===== config.mk =====
export PLATFORM = asap7
export DESIGN_NAME = if_fetch_queue
export DESIGN_NICKNAME = d
export VERILOG_FILES = /design/src/rtl/if_fetch_queue.sv
export SDC_FILE = /design/constraint.sdc
export NUM_CORES = 1
export LEC_CHECK = 0
export BUFFER_PORTS_ARGS = -buffer_cell BUFx2_ASAP7_75t_R
export CAP_MARGIN = 20
export CORE_AREA = 1 1 23.4 23.6
export CORNER = TC
export DETAILED_ROUTE_END_ITERATION = 12
export DIE_AREA = 0 0 24.4 24.6
export MAX_ROUTING_LAYER = M5
export PLACE_DENSITY = 0.7
export SYNTH_ARGS = -nofsm -noshare
export SYNTH_HDL_FRONTEND = slang
export SYNTH_SLANG_ARGS = --single-unit

===== constraint.sdc =====
# times in ps, capacitances in fF
create_clock -name clk -period 880 [get_ports clk]
set_clock_uncertainty 5 [all_clocks]
set_input_delay 44 -clock clk [delete_from_list [all_inputs] [get_ports clk]]
set_output_delay 44 -clock clk [all_outputs]
set_load 1 [all_outputs]

===== src/rtl/if_fetch_queue.sv =====
// if_fetch_queue: instruction fetch stage with a DEPTH-entry prefetch queue of {pc, instr} pairs.
// Ports: clk, RST (async, active-high), halt, redirect/redirect_pc, imem_addr/imem_rdata (combinational
// instruction memory), out_valid/out_ready/out_pc/out_instr (head entry to decode), queue_count.
// Define IF_STATIC_JUMP_EN to follow J/JAL targets at fetch time instead of fetching pc+4.
module if_fetch_queue #(
  parameter int          ADDR_W   = 10,
  parameter int          DEPTH    = 4,
  parameter logic [31:0] RESET_PC = 32'h0000_0000
) (
  input  logic                           clk,
  input  logic                           RST,
  input  logic                           halt,
  input  logic                           redirect,
  input  logic [31:0]                    redirect_pc,
  output logic [ADDR_W-1:0]              imem_addr,
  input  logic [31:0]                    imem_rdata,
  output logic                           out_valid,
  input  logic                           out_ready,
  output logic [31:0]                    out_pc,
  output logic [31:0]                    out_instr,
  output logic [$clog2(DEPTH+1)-1:0]     queue_count
);
  localparam int PW = $clog2(DEPTH);
  localparam int CW = $clog2(DEPTH+1);
  logic [63:0]   mem_q [DEPTH];
  logic [31:0]   pc_q, pc_d, plus4, next_pc;
  logic [PW-1:0] rd_q, rd_d, wr_q, wr_d;
  logic [CW-1:0] cnt_q, cnt_d;
  logic          pop, push;
  assign out_valid   = cnt_q != '0;
  assign out_pc      = out_valid ? mem_q[rd_q][63:32] : '0;
  assign out_instr   = out_valid ? mem_q[rd_q][31:0] : '0;
  assign queue_count = cnt_q;
  assign imem_addr   = pc_q[ADDR_W+1:2];
  assign pop         = out_valid & out_ready;
  // A full queue can still accept when the head leaves on the same edge.
  assign push        = !redirect && !halt && (cnt_q < CW'(DEPTH) || pop);
  assign plus4       = pc_q + 32'd4;
`ifdef IF_STATIC_JUMP_EN
  // J/JAL targets are known from the word itself, so fetch follows them with no bubble.
  assign next_pc = (imem_rdata[31:26] == 6'b000010 || imem_rdata[31:26] == 6'b000011)
                 ? {plus4[31:28], imem_rdata[25:0], 2'b00} : plus4;
`else
  assign next_pc = plus4;
`endif
  always_comb begin
    pc_d  = redirect ? {redirect_pc[31:2], 2'b00} : push ? next_pc : pc_q;
    rd_d  = redirect ? '0 : pop ? rd_q + PW'(1) : rd_q;
    wr_d  = redirect ? '0 : push ? wr_q + PW'(1) : wr_q;
    cnt_d = redirect ? '0 : (push && !pop) ? cnt_q + CW'(1) : (pop && !push) ? cnt_q - CW'(1) : cnt_q;
  end
  always_ff @(posedge clk or posedge RST) begin
    if (RST) begin
      pc_q  <= RESET_PC;
      rd_q  <= '0;
      wr_q  <= '0;
      cnt_q <= '0;
    end else begin
      pc_q  <= pc_d;
      rd_q  <= rd_d;
      wr_q  <= wr_d;
      cnt_q <= cnt_d;
    end
  end
  // Storage needs no reset: entries are only visible through cnt_q.
  always_ff @(posedge clk) begin
    if (push) mem_q[wr_q] <= {pc_q, imem_rdata};
  end
endmodule


After elaboration in Yosys (flattened, before gate mapping). Memory sizes are Yosys's and may differ from the RTL's. Cells that the tools add are included.

Add/subtract/negate cells: 5. Magnitude comparators: 1. Mux-type cells: 13. Bitwise logic cells: 1. Reduce and logical (&&, ||, !) cells: 13.

Operators with widths (count): 32-bit two-way mux (4); 32-bit by 3-bit adder with 32-bit output (second input constant) (1); 3-bit two-way mux (3); 2-bit two-way mux (4); 3-bit nonzero test (2); 2-bit by 1-bit adder with 2-bit output (second input constant) (2); 1-bit logical AND (4); 1-bit logical NOT (4); 2-bit nonzero test (2); 3-bit by 1-bit adder with 3-bit output (second input constant) (1); 3-bit < comparator (second input constant) (1); 3-bit by 1-bit subtractor with 3-bit output (second input constant) (1); 1-bit two-way mux (2); 1-bit AND (1); 1-bit logical OR (1).

Register bits after elaboration: 39. Memory bits (writable): 256. Bits of input ports: 69. Output and inout bits: 78. Word-level logic and storage cells: 38. Memories kept: 1.

Memory list: mem_q (words 4, width 64, read ports 1, clocked after Yosys merged registers in 0, write ports 1, RTL line 25) `logic [63:0] mem_q [DEPTH];`.

Depth between registers and ports, before layout. Gate-level depths: netlist (run 1).

Depth in word-level cells: 9. Depth in mapped cells: 8. Gate-level depth less buffers: 5.

Worst setup path before layout (run 1). No wires, ideal clock.

Path kind: reg-to-reg. Start: register pc_q[5]. End: register pc_q[31]. Setup time: 21.4 ps. Arrival: 296.7 ps. Required time: 853.6 ps. Slack: 556.9 ps. Stages on the path, launching flop included: 8. Period minus slack after synthesis: 323.1 ps. Cells stage by stage: DFFASRHQNx1 -> OR5x1 -> BUFx3 -> OR3x2 -> BUFx3 -> NOR2x1 -> AND4x1 -> AO221x1.

Word-level cells in the longest chain between the ends: 3.

Ends and longest elaborated chain: start, declared (RTL line 26) `logic [31:0] pc_q, pc_d, plus4, next_pc;`; start signal, assigned (RTL line 59) `pc_q <= pc_d;`; 32-bit by 3-bit adder with 32-bit output (RTL line 38) `assign plus4 = pc_q + 32'd4;`; 32-bit two-way mux (2 in series) (RTL line 47) `pc_d = redirect ? {redirect_pc[31:2], 2'b00} : push ? next_pc : pc_q;`.

No other way between the ends. The select of a mux whose other input is x is not followed. A chain may end at the register's enable or synchronous reset.

Final worst setup path (run 1).
Start: register rd_q[0]. End: output port out_pc[2].

Word-level cells in the longest chain between the ends: 2.

Ends and longest elaborated chain: start, declared (RTL line 27) `logic [PW-1:0] rd_q, rd_d, wr_q, wr_d;`; start signal, assigned (RTL line 60) `rd_q <= rd_d;`; memory 4 x 64 bit; 32-bit two-way mux (RTL line 31) `assign out_pc = out_valid ? mem_q[rd_q][63:32] : '0;`; end, declared (RTL line 19) `output logic [31:0] out_pc,`.

No other way between the ends.

==> flow_metrics.tcl, run 1 <==
set metrics [dict create \
    rows 83 \
    io_buffers 142 \
    final_area_um2 223 \
    powerDensity_mw_per_mm2 5410 \
    whs_endpoint "pc_q[2]" \
    drc 0 \
    m2_length_um 1710 \
    cts_num_sinks 285 \
    gp_routability_congestion 0.570 \
    dr_wl_m4_um 395 \
    grt_pass1_wl_um 6540 \
    grt_pass1_vias 12828 \
    synthAdderAreaFrac 0 \
    switching_share 0.278 \
    clockBufferDepth 3 \
    worstHoldStart "redirect_pc[2]" \
    relSlewSlack 0.275 \
    p_int_w 0.000870 \
    core_um2 501 \
    wl_m3_um 2090 \
    yosysTopAreaCell "DFFHQNx1" \
    yosysWarnings 1 \
    postCtsResizedCells 0 \
    vias 13913 \
    r2r_start "rd_q[0]" \
    p_leak_nw 192 \
    cts_made_buffers 17 \
    first_pass_iters 4 \
    fill_cells 2354 \
    synth-simple-area-share 0.205 \
    grt_overflow 0 \
    status "completed" \
    arrival_ps 570 \
    synth-compound-area-share 0.267 \
    synth_area_um2 198 \
    drtAntennaViolNets 0 \
    worstMarginPinSlew_ps 232 \
    cp.required_ps 831 \
    p_seq_frac 0.496 \
    die_w_um 24.4 \
    clk_pin_slew_ps 22 \
    ys_ff_latch 285 \
    timing.final.crit_share 0.704 \
    die-area_um2 600 \
    max-vdd-ir-drop_v 0.00195 \
    synth_top_cell_area_share 0.365 \
    placed_cell_area_um2 206 \
    diodes 0 \
    finalPower_w 0.00120 \
    cts_tree "done" \
    syn_area_per_cell_um2 0.126 \
    yosys-top-cells-area "DFFHQNx1 37%, NAND2x1 11%, OA21x2 9.6%, OA211x2 7.4%, AO21x1 7.3%" \
    rr_worst_depth 6 \
    drive_gt1_frac 0.398 \
    whs_path_depth 4 \
    clk_latency_ps 91 \
    yosysUniqueCellTypes 31 \
    critPathKind "flop to primary output" \
    synthCells 1568 \
    fmax_mhz 1610 \
    wire_per_inst_um 2.20 \
    postCtsSetupBuffers 0 \
    synthXorXnorAreaFrac 0.00324 \
    reg2reg_to "rd_q[1]" \
    power_frac_comb 0.259 \
    drv_cap 0 \
    area_growth_pct 12.4 \
    drv_slew 0 \
    cts-htree-levels 1 \
    nets 1835 \
    cp-start-kind "flop" \
    grt_setup_unrepaired "false" \
    die_h_um 24.6 \
    p_sw_w 0.000334 \
    r2r_setup_slack_ps 372 \
    hold_viol 0 \
    endpoint_kind "primary output" \
    clockRootBuffer "BUFx8" \
    wl_um 4270 \
    hpwlAfterDp_um 2530 \
    drt_iter0_markers 314 \
    crit_path_max_fanout 93 \
    initial_utilization 0.395 \
    synth_comb_area_leader "compound AO/OA/AOI/OAI gates" \
    grt_max_degree 174 \
    pin_count 147 \
    grt_use_total 0.108 \
    highest_layer "M5" \
    synth_seq_area_share 0.436 \
    fin_tns_setup_ps 0 \
    clockPowerShare 0.245 \
    routed_via_density 7.16 \
    hp-class "input port to flop" \
    finalCriticalPeriod_ps 619 \
    setup_viol 0 \
]
cell usage after synthesis:
master         n
DFFHQNx1     248
NAND2x1      243
OA21x2       186
INVx1        171
AO21x1       165
BUFx2        132
OA211x2      126
AND2x2        76
NOR2x1        76
DFFASRHQNx1   37
OR3x1         22
AO32x1        14
AO221x1       11
OR4x1          9
AOI21x1        8
AND3x1         7
AND4x1         6
OR2x2          6
OR5x1          5
NOR3x1         4
BUFx3          3
XNOR2x2        3
AO22x1         2
AND5x1         1
AOI211x1       1
BUFx6f         1
OAI21x1        1
OR3x2          1
TIEHIx1        1
TIELOx1        1
XOR2x2         1
worst max path at each step:
stage             start           end  depth (start not counted)
5_1_grt         rd_q[0]     out_pc[2]                          6
4_1_cts         rd_q[0]    out_pc[31]                          5
3_3_place_gp   redirect  mem_q[1][15]                          8
6_report        rd_q[0]     out_pc[2]                          6
3_5_place_dp   redirect  mem_q[1][20]                          8
2_1_floorplan   pc_q[5]      pc_q[31]                          7
layout by cell type, fill, tap and decap left out, drive strengths merged, types with 14 or more instances in the layout:
cell / synthesis / layout
AO21: 165 / 165
TIEHI: 1 / 37
OR3: 23 / 23
NAND2: 243 / 243
BUF: 136 / 301
NOR2: 76 / 76
DFFASRHQN: 37 / 37
OA211: 126 / 126
AND2: 76 / 76
OA21: 186 / 186
DFFHQN: 248 / 248
AO32: 14 / 14
INV: 171 / 177
repair_timing:
item                                    CTS  global route
hold endpoints to repair                197             5
endpoints found under the setup margin    0             0
hold buffers                            113             5
worst max-delay path, cell delays in order, from the launching register on:
cell and delay [ps]:
DFFASRHQNx1 138, BUFx10 72, BUFx24 60, NAND2x1 40, OA211x2 34, OA21x2 24, BUFx2 20
stage by stage:
stage | util | cells | setup WS [ps] | hold WS (ps)
final | 0.444 | 1943 | 261 | 2.12
after global routing | 0.444 | 1943 | 251 | 0.164
after CTS | 0.443 | 1937 | 323 | 0.0335
after detailed placement | 0.412 | 1794 | 352 | 50.2
after global placement | 0.412 | 1794 | 359 | 49.5
after floorplan | - | 1605 | 557 | 47.2
layer usage:
layer / GRT usage / up-vias
M2: 0.200 / 7576
M1: - / 5536
M7: - / -
M3: 0.175 / 726
M6: - / 0
M5: 0.0117 / 0
M4: 0.0166 / 75
layout make-up:
| type | instances | area, um^2 | share of cell area |
|---|---|---|---|
| clock buffers | 23 | 6.23 | 0.0280 |
| clock inverters | 7 | 0.904 | 0.00406 |
| inverters | 171 | 7.49 | 0.0337 |
| multi-input cells | 974 | 94.1 | 0.423 |
| flip-flops and latches | 285 | 86.3 | 0.388 |
| well taps | 166 | 4.84 | 0.0217 |
| tie cells | 39 | 1.71 | 0.00766 |
| repair buffers | 278 | 21.0 | 0.0943 |
kinds of logic (layout without fill, tap and decap cells):
| family | after synthesis | in the layout |
|---|---|---|
| AOI/OAI and AO/OA | 514 | 514 |
| other | 2 | 39 |
| and+or+nand+nor | 456 | 456 |
| xor gates and xnor gates | 4 | 4 |
| buffers and inverters | 307 | 479 |
| DFF | 285 | 285 |
sequential cells by signal, indices dropped and copies added (netlist names):
| name | cells |
|---|---|
| mem_q | 248 |
| pc_q | 30 |
| queue_count | 3 |
| rd_q | 2 |
| wr_q | 2 |
power by group through the flow:
| stage | Clock (W) | Sequential, W | Combinational [W] |
|---|---|---|---|
| 2_1_floorplan | 0 | 0.000602 | 0.000267 |
| 3_3_place_gp | 0 | 0.000610 | 0.000297 |
| 3_5_place_dp | 0 | 0.000611 | 0.000301 |
| 4_1_cts | 0.000297 | 0.000599 | 0.000312 |
| 5_1_grt | 0.000309 | 0.000603 | 0.000329 |
| 6_report | 0.000295 | 0.000598 | 0.000312 |
No activity file was read; power rests on OpenSTA's default activity.
==> run 2, diff against run 1 <==
ABC_AREA = 1   (was not set)
CORE_AREA = 1 1 23.5 23.7   (was 1 1 23.4 23.6)
DIE_AREA = 0 0 24.5 24.7   (was 0 0 24.4 24.6)
PLACE_DENSITY = 0.72   (was 0.7)
clock period = 550 ps   (was 880 ps; I/O delays follow)
==> flow_metrics.tcl, run 2 <==
set metrics [dict create \
    status "completed" \
    die_h_um 24.7 \
    synthCells 1485 \
    cp-start-kind "flop" \
    fin_tns_setup_ps 0 \
    postCtsSetupBuffers 0 \
    top_register "mem_q" \
    largest_register_ffs 248 \
    vias 13913 \
    finalCriticalPeriod_ps 463 \
    syn_area_per_cell_um2 0.134 \
    grt_overflow 0 \
    fmax_mhz 2160 \
    hold_ws_ps 3.95 \
    hold_buffers 213 \
    async_flop_share 0.130 \
    routed_via_density 7.08 \
    rows 83 \
    die-area_um2 605 \
    gp_routability_congestion 0.547 \
    fin_util 0.455 \
    yosys-top-cells-area "DFFHQNx1 36%, OA21x2 13%, NAND2x1 13%, AO21x1 12%, DFFASRHQNx1 7.0%" \
    pin_count 147 \
    wl_um 3990 \
    cts_tree "done" \
    first_pass_iters 4 \
    drc 0 \
    yosysMostFrequentCell "NAND2x1" \
    wire_per_inst_um 2.03 \
    clockBufferDepth 3 \
    drtAntennaViolNets 0 \
    synth_seq_area_share 0.433 \
    cts_made_buffers 17 \
    fill_cells 2376 \
    synth_top_cell_area_share 0.363 \
    io_buffers 142 \
    area_growth_pct 14.9 \
    critPathKind "flop to primary output" \
    clockRootBuffer "BUFx8" \
    drv_cap 0 \
    cp-startpoint "rd_q[0]" \
    grt_use_total 0.103 \
    fin_ws_ps 86.6 \
    worstHoldStart "out_ready" \
    yosysUniqueCellTypes 36 \
    postCtsResizedCells 0 \
    drt_iter0_markers 187 \
    final_cell_mix "357 x BUFx2, 288 x NAND2x1, 266 x AO21x1" \
    die_w_um 24.5 \
    dp_worst_setup_slack_ps 192 \
    synthFlopType "DFFHQNx1" \
    endpoint_kind "primary output" \
    initial_utilization 0.396 \
    relSlewSlack 0.321 \
    cts_num_sinks 285 \
    ys_top_cells_by_count "288 x NAND2x1, 266 x AO21x1, 251 x OA21x2" \
    yosysWarnings 1 \
    drv_slew 0 \
    powerDensity_mw_per_mm2 10600 \
    ys_ff_latch 285 \
    hp-class "input port to flop" \
    hold_viol 0 \
    cp.required_ps 518 \
    grt_pass1_vias 13363 \
    setup_viol 0 \
    grt_setup_unrepaired "false" \
    clk_latency_ps 86 \
    clk_pin_slew_ps 17 \
    core_um2 503 \
    grt_pass1_wl_um 6410 \
    yosysTopAreaCell "DFFHQNx1" \
    drive_gt1_frac 0.382 \
    max-vdd-ir-drop_v 0.00475 \
    final_common_cell "BUFx2" \
    crit_path_max_fanout 60 \
    r2r_start "queue_count[2]" \
    timing.final.crit_share 0.843 \
    arrival_ps 431 \
    p_leak_nw 192 \
    hpwlAfterDp_um 2430 \
    diodes 0 \
    grt_max_degree 125 \
    synth_area_um2 199 \
    nets 1859 \
    cts-htree-levels 1 \
    worstMarginPinSlew_ps 217 \
]
run 2: changes by cell type after synthesis, sizes merged, moves of 15 or more:
cell,before,now
NAND2,243,291
AO21,165,267
NOR2,76,48
AND2,76,11
OR3,23,4
AOI21,8,67
AOI22,0,15
OA21,186,251
INV,171,53
OA211,126,1
OAI21,1,29
run 2: kinds of logic after synthesis:
family / share of synthesized area
flip-flops: 0.433
adder cells (fa/ha/maj): 0.000658
other: 0.000439
buffers and inverters: 0.0681
AND/OR/NAND/NOR: 0.164
AO/OA/AOI/OAI: 0.323
XOR/XNOR: 0.0105
run 2: layer usage:
metal  share of wire  global-route usage  wire length [um]  up-vias
M1                 -                   -                 -     5549
M2              0.40               0.183              1600     7698
M3              0.51               0.171              2020      573
M4             0.069              0.0126               273       93
M5             0.023              0.0144                92        0
M6                 0                   -                 0        0
M7                 0                   -                 0        -
run 2: worst paths after layout:
check | end | slack [ps] | depth (start not counted)
min in group asynchronous | queue_count[0] | 5 | 5
hold reg to reg | mem_q[3][30] | 60 | 2
setup reg to reg | mem_q[1][4] | 157 | 7
setup / recovery | out_instr[6] | 87 | 6
max in group asynchronous | pc_q[27] | 494 | 5
hold / removal | queue_count[2] | 4 | 7
run 2: where the power goes:
part,switching (W),internal (W),total (W)
sequential,0.000137,0.000934,0.00107
clock,0.000210,0.000231,0.000441
combinational,0.000406,0.000510,0.000916
total,0.000753,0.00168,0.00243
run 2: critical path, cell delays in order, from the launching register on:
cell	delay, ps
DFFASRHQNx1	115
INVx3	17
BUFx3	52
AO21x1	49
AO21x1	25
AOI21x1	15
BUFx2	28
run 2: through the flow:
| step | instances | instance area (um^2) | total power, W |
|---|---|---|---|
| finish | 1966 | 229 | 0.00243 |
| global route | 1966 | 229 | 0.00251 |
| CTS | 1966 | 229 | 0.00244 |
| detailed placement | 1724 | 207 | 0.00196 |
| global placement | 1724 | 207 | 0.00195 |
| floorplan | 1522 | 201 | 0.00179 |
run 2: area by class of cell:
type	instances	area (um^2)	share of cell area
Tap cell	166	4.84	0.0211
Clock buffer	27	6.17	0.0269
Tie cell	39	1.71	0.00744
Multi-Input combinational cell	1023	99.4	0.434
Clock inverter	2	0.219	0.000954
Inverter	53	2.45	0.0107
Sequential cell	285	86.3	0.377
Timing Repair Buffer	371	28.1	0.123
==> run 3, diff against run 2 <==
clock period = 390 ps   (was 550 ps; I/O delays follow)
==> flow_metrics.tcl, run 3 (same netlist as run 2, synthesis figures left out) <==
set metrics [dict create \
    final_cell_mix "400 x BUFx2, 288 x NAND2x1, 266 x AO21x1" \
    wl_m3_um 2080 \
    clockBufferDepth 3 \
    die-area_um2 605 \
    die_w_um 24.5 \
    relSlewSlack 0.419 \
    vias 14248 \
    clk_latency_ps 89 \
    finalCriticalPeriod_ps 388 \
    instances_no_fill 2025 \
    drt_iter0_markers 194 \
    grt_use_total 0.106 \
    first_pass_iters 3 \
    grt_pass1_wl_um 6580 \
    largest_register_ffs 248 \
    fin_tns_setup_ps 0 \
    top_register "mem_q" \
    drtAntennaViolNets 0 \
    core_um2 503 \
    place_inst 1732 \
    m2_length_um 1620 \
    setup_viol 0 \
    drv_cap 0 \
    drc 0 \
    hpwlAfterDp_um 2490 \
    max-vdd-ir-drop_v 0.00576 \
    cp-start-kind "flop" \
    clk_pin_slew_ps 18 \
    wire_per_inst_um 2.03 \
    timing.final.crit_share 0.995 \
    pin_count 147 \
    cts_made_buffers 18 \
    crit_path_max_fanout 126 \
    rr_worst_depth 6 \
    cts_tree "done" \
    cts-htree-levels 1 \
    grt_pass1_vias 13437 \
    arrival_ps 364 \
    hp-class "input port to flop" \
    die_h_um 24.7 \
    grt_max_degree 127 \
    routed_via_density 7.04 \
    fill_cells 2369 \
    wl_um 4120 \
    cp-endpoint "out_instr[5]" \
    endpoint_kind "primary output" \
    diodes 0 \
    cts_num_sinks 285 \
    fmax_mhz 2580 \
    gp_routability_congestion 0.552 \
    final_common_cell "BUFx2" \
    r2r_setup_slack_ps 27 \
    area_growth_pct 18.3 \
    grt_overflow 0 \
    reg2reg_to "mem_q[3][13]" \
    nets 1916 \
    final_area_um2 236 \
    rows 83 \
    r2r_start "queue_count[2]" \
    dr_wl_m4_um 324 \
    p_leak_nw 202 \
    hold_viol 0 \
    cp.required_ps 366 \
    powerDensity_mw_per_mm2 15000 \
    io_buffers 142 \
    status "completed" \
    placed_cell_area_um2 209 \
    worstMarginPinSlew_ps 186 \
    clockRootBuffer "BUFx8" \
    initial_utilization 0.396 \
    drv_slew 0 \
    cp-startpoint "rd_q[0]" \
    drive_gt1_frac 0.402 \
    critPathKind "flop to primary output" \
]
[run 3: cell types whose count changed in the layout (fill, tap and decap cells not counted), moves of 2 or more]
| cell | delta |
|---|---|
| BUFx10 | +4 |
| BUFx16f | +2 |
| BUFx2 | +43 |
| BUFx24 | +2 |
| BUFx3 | +4 |
| BUFx4f | -3 |
| BUFx6f | +6 |
| INVx3 | +2 |
[run 3: area by class of cell]
type                    count  area (um^2)  area share
clock buffers              28         7.16      0.0303
clock inverters             4        0.569     0.00241
inverters                  53         2.45      0.0104
multi-input cells        1023         99.5       0.422
flip-flops and latches    285         86.3       0.366
well taps                 166         4.84      0.0205
tie cells                  39         1.71     0.00723
repair buffers            427         33.4       0.142
[run 3: critical path, cell delays in order, from the launching register on]
cell and delay [ps]:
DFFASRHQNx1 77, BUFx24 45, AO21x1 46, AO21x1 25, AOI21x1 14, BUFx2 22
[run 3: worst min-delay path by stage]
stage	start	end	slack (ps)	depth (start not counted)
after floorplan	redirect_pc[26]	pc_q[26]	19	2
after global placement	redirect_pc[4]	pc_q[4]	38	2
after detailed placement	redirect_pc[4]	pc_q[4]	39	2
after CTS	imem_rdata[30]	mem_q[3][30]	0.02	5
after global routing	imem_rdata[29]	mem_q[3][29]	0.2	5
final	imem_rdata[31]	mem_q[0][31]	4	5
[run 3: per-layer routing]
metal	part of all wire	track usage
M6	0	-
M3	0.50	0.176
M2	0.39	0.190
M5	0.022	0.0148
M7	0	-
M4	0.079	0.0138
[run 3: stage by stage]
step	hold slack [ps]	power, W	utilization	setup slack [ps]
after global routing	0.200	0.00367	0.469	-6.23
after floorplan	19.0	0.00253	-	122
after CTS	0.0169	0.00356	0.468	4.61
final	3.61	0.00355	0.469	1.80
after detailed placement	38.6	0.00279	0.415	74.7
after global placement	38.4	0.00278	0.415	77.7
[run 3: power by group]
| part | leakage (nW) | switching [W] | internal [W] |
|---|---|---|---|
| combinational | 128 | 0.000592 | 0.000751 |
| sequential | 61.9 | 0.000190 | 0.00132 |
| clock | 11.4 | 0.000312 | 0.000386 |
[run 3: repair_timing]
item / 4_1_cts / 5_1_grt
pin swaps: 0 / 4
endpoints found under the hold margin: 201 / 0
setup buffers: 0 / 4
setup endpoints to repair: 59 / 17
gates resized for setup: 1 / 0
hold buffers: 257 / 0
